## src/rtl/phy_rx_sync_ctrl.sv

```systemverilog
// phy_rx_sync_ctrl: byte-level link synchronisation for the PHY receive path.
// Hunts for LOCK_COUNT consecutive COM symbols, then forwards payload bytes
// (COM/IDLE stripped) until UNLOCK_COUNT consecutive empty cycles drop lock.
//
// Handshake: valid qualifies in for exactly the cycle it is high; there is no
// backpressure. valid_out qualifies out for exactly one cycle per forwarded
// byte, one cycle after that byte was sampled; out holds when valid_out=0.
module phy_rx_sync_ctrl #(
  parameter logic [7:0] COM_SYM      = 8'hBC,
  parameter logic [7:0] IDLE_SYM     = 8'h7C,
  parameter int         LOCK_COUNT   = 4,
  parameter int         UNLOCK_COUNT = 3
) (
  input  logic       clk4f,
  input  logic       reset,
  input  logic [7:0] in,
  input  logic       valid,
  output logic [7:0] out,
  output logic       valid_out,
  output logic       active,
  output logic [1:0] state,
  output logic [3:0] com_cnt,
  output logic [3:0] err_cnt,
  output logic [7:0] lock_loss_cnt
);

  typedef enum logic [1:0] {
    ST_RESET  = 2'd0,
    ST_SEARCH = 2'd1,
    ST_ALIGN  = 2'd2,
    ST_ACTIVE = 2'd3
  } state_t;

  localparam logic [3:0] LOCK_CNT4   = 4'(LOCK_COUNT);
  localparam logic [3:0] UNLOCK_CNT4 = 4'(UNLOCK_COUNT);

  state_t     r_state;
  logic [7:0] r_out;
  logic       r_valid_out;
  logic       r_active;
  logic [3:0] r_com_cnt;
  logic [3:0] r_err_cnt;
  logic [7:0] r_lock_loss_cnt;

  logic       w_is_com;
  logic       w_is_idle;
  logic [3:0] w_com_inc;
  logic [3:0] w_err_inc;

  // Symbol decode and next counter values shared by the FSM.
  always_comb begin
    w_is_com  = valid && (in == COM_SYM);
    w_is_idle = valid && (in == IDLE_SYM);
    w_com_inc = r_com_cnt + 4'd1;
    w_err_inc = r_err_cnt + 4'd1;
  end

  // Sync FSM with all outputs registered; active mirrors entry/exit of ACTIVE.
  always_ff @(posedge clk4f) begin
    if (reset) begin
      r_state         <= ST_RESET;
      r_out           <= 8'h00;
      r_valid_out     <= 1'b0;
      r_active        <= 1'b0;
      r_com_cnt       <= 4'd0;
      r_err_cnt       <= 4'd0;
      r_lock_loss_cnt <= 8'h00;
    end else begin
      case (r_state)
        ST_RESET: begin
          r_state     <= ST_SEARCH;
          r_valid_out <= 1'b0;
          r_active    <= 1'b0;
          r_com_cnt   <= 4'd0;
          r_err_cnt   <= 4'd0;
        end

        ST_SEARCH: begin
          r_valid_out <= 1'b0;
          if (w_is_com) begin
            if (LOCK_CNT4 == 4'd1) begin
              r_state   <= ST_ACTIVE;
              r_active  <= 1'b1;
              r_com_cnt <= 4'd0;
              r_err_cnt <= 4'd0;
            end else begin
              r_state   <= ST_ALIGN;
              r_com_cnt <= 4'd1;
            end
          end else begin
            r_com_cnt <= 4'd0;
          end
        end

        ST_ALIGN: begin
          r_valid_out <= 1'b0;
          if (w_is_com) begin
            if (w_com_inc == LOCK_CNT4) begin
              r_state   <= ST_ACTIVE;
              r_active  <= 1'b1;
              r_com_cnt <= 4'd0;
              r_err_cnt <= 4'd0;
            end else begin
              r_com_cnt <= w_com_inc;
            end
          end else begin
            r_state   <= ST_SEARCH;
            r_com_cnt <= 4'd0;
          end
        end

        ST_ACTIVE: begin
          if (valid) begin
            r_err_cnt <= 4'd0;
            if (w_is_com || w_is_idle) begin
              r_valid_out <= 1'b0;
            end else begin
              r_out       <= in;
              r_valid_out <= 1'b1;
            end
          end else begin
            r_valid_out <= 1'b0;
            if (w_err_inc == UNLOCK_CNT4) begin
              r_state   <= ST_SEARCH;
              r_active  <= 1'b0;
              r_err_cnt <= 4'd0;
              if (r_lock_loss_cnt != 8'hFF) begin
                r_lock_loss_cnt <= r_lock_loss_cnt + 8'd1;
              end
            end else begin
              r_err_cnt <= w_err_inc;
            end
          end
        end

        default: begin
          r_state <= ST_RESET;
        end
      endcase
    end
  end

  assign out           = r_out;
  assign valid_out     = r_valid_out;
  assign active        = r_active;
  assign state         = r_state;
  assign com_cnt       = r_com_cnt;
  assign err_cnt       = r_err_cnt;
  assign lock_loss_cnt = r_lock_loss_cnt;

endmodule
```

## config.mk

```make
export PLATFORM = ihp-sg13g2
export DESIGN_NAME = phy_rx_sync_ctrl
export DESIGN_NICKNAME = d
export VERILOG_FILES = /design/src/rtl/phy_rx_sync_ctrl.sv
export SDC_FILE = /design/constraint.sdc
export NUM_CORES = 1
export LEC_CHECK = 0
export BUFFER_PORTS_ARGS = -buffer_cell sg13g2_buf_4
export CELL_PAD_IN_SITES_DETAIL_PLACEMENT = 1
export CELL_PAD_IN_SITES_GLOBAL_PLACEMENT = 2
export CORE_MARGIN = 24
export CORE_UTILIZATION = 31
export CTS_CLUSTER_SIZE = 6
export DETAILED_ROUTE_END_ITERATION = 7
export GPL_ROUTABILITY_DRIVEN = 0
export PLACE_DENSITY = 0.77
export SLEW_MARGIN = 20
export SYNTH_ARGS = -nofsm -noshare
export SYNTH_HDL_FRONTEND = slang
export SYNTH_SLANG_ARGS = --single-unit
```

## constraint.sdc

```tcl
create_clock -name clk4f -period 1.1 [get_ports clk4f]
set_input_delay 0.055 -clock clk4f [delete_from_list [all_inputs] [get_ports clk4f]]
set_output_delay 0.055 -clock clk4f [all_outputs]
set_load 0.01 [all_outputs]
```

==> results of run 1 <==
## power by group
group / switching [mW] / internal [mW]
logic: 0.0417 / 0.0330
clock network: 0.228 / 0.199
registers: 0.00130 / 1.37
total: 0.271 / 1.60
## cell usage in the layout, fill, tap and decap left out, types with 3 or more instances in the layout
cell / netlist / layout
buf_4: 0 / 43
o21ai_1: 8 / 8
nand4_1: 4 / 4
inv_1: 8 / 8
dfrbpq_1: 28 / 26
nor3_1: 12 / 11
nand2b_1: 12 / 12
nor2b_1: 5 / 5
and2_1: 3 / 3
a21oi_1: 20 / 19
buf_1: 4 / 27
nand2_1: 20 / 20
xor2_1: 6 / 6
tiehi: 1 / 28
nor2_1: 16 / 16
nand3_1: 4 / 4
## critical path, cell delays in order (launching register included)
cell      delay, ns
dfrbpq_2       0.21
nand3b_1       0.13
nor4_2         0.17
buf_2          0.14
nand4_1        0.12
xor2_1         0.13
nor2_1         0.05
## registers in the layout, indices dropped and copies added, names as in the netlist
register,count
active,1
err_cnt,4
lock_loss_cnt,8
com_cnt,4
state,2
valid_out,1
out,8
## cells by family (layout without fill, tap and decap cells)
| logic type | after synthesis | count (layout) |
|---|---|---|
| buffers and inverters | 15 | 81 |
| other | 1 | 28 |
| XOR/XNOR | 7 | 7 |
| AO/OA/AOI/OAI | 29 | 29 |
| flip-flops | 28 | 28 |
| AND/OR/NAND/NOR | 89 | 89 |
| multiplexers | 1 | 1 |
## repair_timing
action	4_1_cts	5_1_grt
setup endpoints to repair	1	12
gates resized for setup	1	3
hold buffers	1	0
pin swaps	0	5
setup buffers	0	6
hold endpoints to repair	2	0
## per-layer routing
layer   routed length [um]  vias up  part of all wire, %
Metal1                   -      756                    -
Metal2                3430      612                   58
Metal3                2370       28                   40
Metal4                 120        3                  2.0
Metal5                   7        -                 0.12
## cell type report
class                   count  area share (%)
flip-flops and latches     28            37.3
multi-input cells         126            32.8
repair buffers             65            20.6
tie cells                  28            5.52
clock buffers               8            2.56
inverters                   8            1.18
## final timing paths
check	endpoint
worst max-delay path	lock_loss_cnt[3]$_SDFFE_PP0P_
worst min-delay path	out[2]$_SDFFE_PP0P_
worst max register to register	lock_loss_cnt[3]$_SDFFE_PP0P_
worst min register to register	out[2]$_SDFFE_PP0P_
==> flow_metrics.env, run 1 <==
export IMPL_synthXorXnorAreaFrac_pct=3.78
export IMPL_synthToLayoutAreaGrowth_pct=36.9
export IMPL_synth_warnings=1
export IMPL_core_area_um2=8100
export IMPL_io_pins=39
export IMPL_via_per_inst=5.32
export IMPL_synth_compound_area_share_pct=9.84
export IMPL_synth_comb_area_leader="simple AND/OR/NAND/NOR gates"
export IMPL_cts_sinks=28
export IMPL_path_class="flip-flop to flip-flop"
export IMPL_finalPower_mw=1.87
export IMPL_syn_avg_cell_area_um2=15.8
export IMPL_fin_crit_ns=1.07
export IMPL_synth_largest_area_cell="dfrbpq_1"
export IMPL_metal3_usage_pct=6.03
export IMPL_ys_ff_latch=28
export IMPL_drv_fanout=0
export IMPL_synth_top_area_share_pct=51.0
export IMPL_ys_seq_area_share_pct=51.0
export IMPL_worst_ep_required_time_ns=1.18
export IMPL_fillCellCount=600
export IMPL_status="finished clean"
export IMPL_cts_buffers=5
export IMPL_hold_ws_ns=0.0287
export IMPL_place_ws_ns=0.00292
export IMPL_grt_pass1_wl_mm=9.06
export IMPL_rsz0062_at_grt="yes"
export IMPL_path_clk_slew_ns=0.06
export IMPL_reg2reg_depth=6
export IMPL_clkLatencyLatePin_ns=0.20
export IMPL_portBuffers=38
export IMPL_nets=273
export IMPL_syn_area_um2=2690
export IMPL_cp_start_kind="flip-flop"
export IMPL_post_route_util_pct=45.5
export IMPL_max_slew_worst_pin_slew_ns=0.211
export IMPL_root_buffer="buf_4"
export IMPL_die_height_um=141
export IMPL_multiInputGateArea_um2=1210
export IMPL_hpwl_mm=4.83
export IMPL_startpoint="state[0]$_SDFFE_PP0P_"
export IMPL_die_w_um=141
export IMPL_grt_use_metal2_pct=11.2
export IMPL_grt_overflow=0
export IMPL_tapCellCount=0
export IMPL_hold_class="input port to flip-flop"
export IMPL_grt_max_degree=9
export IMPL_antenna_cells=0
export IMPL_cp_end_kind="flip-flop"
export IMPL_clock_fmax_mhz=933
export IMPL_arrival_ns=1.15
export IMPL_htreeDepth=2
export IMPL_cts_tree="built"
export IMPL_dr_pass1_iters=4
export IMPL_fin_area_um2=3680
export IMPL_drive_above_1_share_pct=19.8
export IMPL_drt_wl_total_mm=5.92
export IMPL_hold_depth=3
export IMPL_crit_path_max_fanout=5
export IMPL_vias=1399
export IMPL_power_density_nw_per_um2=509
export IMPL_cap_violations=0
export IMPL_drc=0
export IMPL_synthTopCellsByCount="dfrbpq_1, a21oi_1, nand2_1"
export IMPL_muxShareOfSynthArea_pct=0.674
export IMPL_grt_busiest_layer="Metal2"
export IMPL_r2r_slack_ns=0.03
export IMPL_period_share_pct=97.4
export IMPL_fin_tns_setup_ns=0
export IMPL_dieArea_um2=19900
export IMPL_drt_iter0_drc=80
export IMPL_synth_cell_types=28
export IMPL_ys_flop_type="dfrbpq_1"
export IMPL_synth_cells=170
export IMPL_rr_startpoint="state[0]$_SDFFE_PP0P_"
export IMPL_fin_skew_ns=0.00551
export IMPL_p_leak_nw=266
export IMPL_ant_nets=0
export IMPL_grt_antenna_before_repair=0
export IMPL_slew_headroom_pct=91.6
export IMPL_synthSimpleGateAreaFrac_pct=29.7
export IMPL_yosys_cell_count_top_type="dfrbpq_1"
export IMPL_placed_cell_area_um2=3500
export IMPL_slew_viol_final=0
export IMPL_worst_slack_ns=0.0284
export IMPL_max_vdd_ir_drop_mv=3.51
export IMPL_metal4_usage_pct=0
export IMPL_wire_per_inst_um=22.5
export IMPL_start_util_pct=33.2
export IMPL_dp_cells=248
export IMPL_setup_viol=0
export IMPL_ys_top_cells_by_area="dfrbpq_1, a21oi_1, nand2_1"
export IMPL_hold_viol_final=0
export IMPL_cts_buffer_depth=2
export IMPL_std_cell_rows=23
export IMPL_grt_pass1_vias=1401
export IMPL_worstHoldStart="in[2]"
export IMPL_fin_cells=263
export IMPL_layout_area_seq_um2=1380
export IMPL_grt_use_total_pct=4.15
(Power assumes the default switching activity.)
==> run 2, diff against run 1 <==
- ABC_AREA: not set -> 1
- CORE_UTILIZATION: 31 -> 30
- HOLD_SLACK_MARGIN: not set -> 0.03
==> run 2 against run 1 <==
Count of clock-buffer cells in the layout down 3. Global-route usage about the same. Final area up 2.8%. Combinational power up 19%. Highest routed layer is now Metal3. Critical endpoint is now out[5]$_SDFFE_PP0P_. Synthesized cell count up 4.1%. Largest cell class unchanged. Clock skew down 0.0013 ns.
==> flow_metrics.env, run 2 <==
export IMPL_status="finished clean"
export IMPL_p_clk_share_pct=21.1
export IMPL_max_vdd_ir_drop_mv=11.2
export IMPL_via_per_inst=4.85
export IMPL_clock_fmax_mhz=955
export IMPL_die_w_um=141
export IMPL_start_util_pct=31.0
export IMPL_syn_avg_cell_area_um2=14.8
export IMPL_arrival_ns=1.13
export IMPL_max_slew_worst_pin_slew_ns=0.173
export IMPL_synth_compound_area_share_pct=14.4
export IMPL_cts_sinks=28
export IMPL_wire_per_inst_um=20.9
export IMPL_worst_slack_ns=0.0532
export IMPL_finalPower_mw=1.85
export IMPL_cp_slowest_cell="dlygate4sd3_1"
export IMPL_synthTopCellsByCount="dfrbpq_1, a21oi_1, inv_1"
export IMPL_hold_ws_ns=0.0608
export IMPL_drt_iter0_drc=68
export IMPL_ys_ff_latch=28
export IMPL_worst_ep_required_time_ns=1.18
export IMPL_crit_path_max_fanout=6
export IMPL_synth_warnings=1
export IMPL_path_class="input port to flip-flop"
export IMPL_hold_depth=3
export IMPL_path_clk_slew_ns=0.05
export IMPL_hold_viol_final=0
export IMPL_grt_max_degree=9
export IMPL_fillCellCount=613
export IMPL_dieArea_um2=20000
export IMPL_ys_top_cells_by_area="dfrbpq_1, a21oi_1, nand2_1"
export IMPL_p_comb_share_pct=4.8
export IMPL_grt_pass1_vias=1456
export IMPL_io_pins=39
export IMPL_clkLatencyLatePin_ns=0.20
export IMPL_switchingPower_mw=0.266
export IMPL_antenna_cells=0
export IMPL_setup_viol=0
export IMPL_syn_area_um2=2620
export IMPL_r2r_end="lock_loss_cnt[4]$_SDFFE_PP0P_"
export IMPL_drive_above_1_share_pct=24.4
export IMPL_cts_buffer_depth=2
export IMPL_synth_cell_types=24
export IMPL_cp_start_kind="input port"
export IMPL_p_int_mw=1.58
export IMPL_slew_headroom_pct=93.1
export IMPL_synth_largest_area_cell="dfrbpq_1"
export IMPL_cp_end_kind="flip-flop"
export IMPL_tapCellCount=0
export IMPL_die_height_um=141
export IMPL_critical_path_cell_chain="dlygate4sd3_1 > buf_4 > inv_4 > nand3_1 > nor2_2 > nand2_2 > nor2b_2 > buf_8 > o21ai_1 > a21oi_1"
export IMPL_max_stage_delay_ns=0.36
export IMPL_ys_seq_area_share_pct=52.4
export IMPL_std_cell_rows=24
export IMPL_muxShareOfSynthArea_pct=0
export IMPL_grt_antenna_before_repair=0
export IMPL_r2r_slack_ns=0.09
export IMPL_multiInputGateArea_um2=1050
export IMPL_drt_wl_total_mm=5.82
export IMPL_rsz0062_at_grt="yes"
export IMPL_core_area_um2=8450
export IMPL_startpoint="in[6]"
export IMPL_final_cell_mix="buf_4, tiehi, inv_1, a21oi_1, dfrbpq_1"
export IMPL_reg2reg_depth=8
export IMPL_final_common_cell="buf_4"
export IMPL_synth_comb_area_leader="simple AND/OR/NAND/NOR gates"
export IMPL_htreeDepth=2
export IMPL_sw_frac_of_total_pct=14.4
export IMPL_yosys_cell_count_top_type="dfrbpq_1"
export IMPL_power_density_nw_per_um2=489
export IMPL_grt_overflow=0
export IMPL_place_ws_ns=0.0756
export IMPL_synthXorXnorAreaFrac_pct=1.11
export IMPL_hold_class="input port to flip-flop"
export IMPL_portBuffers=38
export IMPL_nets=292
export IMPL_drc=0
export IMPL_cts_buffers=5
export IMPL_cts_tree="built"
export IMPL_synth_top_area_share_pct=52.4
export IMPL_drv_fanout=0
export IMPL_cap_violations=0
export IMPL_synth_cells=177
export IMPL_fin_skew_ns=0.00424
export IMPL_root_buffer="buf_4"
export IMPL_cp_endpoint="out[5]$_SDFFE_PP0P_"
export IMPL_rr_startpoint="err_cnt[1]$_SDFFE_PP0P_"
export IMPL_layout_area_seq_um2=1380
export IMPL_ys_flop_type="dfrbpq_1"
export IMPL_fin_crit_ns=1.05
export IMPL_period_share_pct=95.2
export IMPL_synthSimpleGateAreaFrac_pct=23.7
export IMPL_p_seq_share_pct=74.1
export IMPL_grt_use_total_pct=4.18
export IMPL_vias=1353
export IMPL_hpwl_mm=4.66
export IMPL_ant_nets=0
export IMPL_grt_pass1_wl_mm=9.19
export IMPL_dr_pass1_iters=4
export IMPL_fin_tns_setup_ns=0
export IMPL_p_leak_nw=287
export IMPL_slew_viol_final=0
export IMPL_synthToLayoutAreaGrowth_pct=44.7
[run 2: logic make-up after synthesis]
| group | count (synthesis) |
|---|---|
| xor+xnor | 2 |
| simple gates | 73 |
| other cells | 1 |
| buf+inv | 32 |
| compound gates | 41 |
| flops | 28 |
[run 2: repair_timing]
| item | 4_1_cts | 5_1_grt |
|---|---|---|
| setup buffers | 0 | 10 |
| endpoints found under the setup margin | 0 | 21 |
| gates resized for setup | 0 | 10 |
| hold buffers | 8 | 0 |
| hold endpoints to repair | 11 | 0 |
[run 2: how the worst min path moves through the flow]
stage	from	end
global route	in[7]	out[7]$_SDFFE_PP0P_
global placement	in[5]	out[5]$_SDFFE_PP0P_
finish	in[7]	out[7]$_SDFFE_PP0P_
detailed placement	in[1]	out[1]$_SDFFE_PP0P_
CTS	in[7]	out[7]$_SDFFE_PP0P_
floorplan	reset	active$_SDFFE_PP0P_
[run 2: area by class of cell]
cell class	count	area share (%)
flip-flops and latches	28	36.4
multi-input cells	116	27.7
repair buffers	73	24.1
tie cells	28	5.37
inverters	29	4.55
clock buffers	5	1.92
[run 2: power groups by stage]
stage / Combinational (mW) / Clock [mW] / Sequential (mW)
5_1_grt: 0.0995 / 0.462 / 1.37
6_report: 0.0886 / 0.390 / 1.37
3_3_place_gp: 0.0672 / 0 / 1.39
3_5_place_dp: 0.0670 / 0 / 1.39
2_1_floorplan: 0.0308 / 0 / 1.39
4_1_cts: 0.0851 / 0.418 / 1.37
[run 2: worst max-delay path: cells and delay by family]
| kind | cells | cell delay [ns] |
|---|---|---|
| AOI/OAI and AO/OA | 2 | 0.15 |
| buffers and inverters | 4 | 0.56 |
| and+or+nand+nor | 4 | 0.36 |
[run 2: per-stage QoR]
| step | utilization, % | cell area [um^2] | std cells |
|---|---|---|---|
| final | 44.8 | 3780 | 279 |
| after floorplan | - | 2810 | 204 |
| after global placement | 40.9 | 3450 | 256 |
| after CTS | 43.3 | 3650 | 269 |
| after detailed placement | 40.9 | 3450 | 256 |
| after global routing | 44.8 | 3780 | 279 |
[run 2: per-layer routing]
| metal | wire length (um) | vias to the layer above | share of wire [%] | global-route usage (%) |
|---|---|---|---|---|
| Metal1 | - | 770 | - | - |
| Metal2 | 3440 | 583 | 59 | 11.2 |
| Metal5 | 0 | - | 0 | 0 |
| Metal4 | 0 | 0 | 0 | 0 |
| Metal3 | 2380 | 0 | 41 | 6.14 |
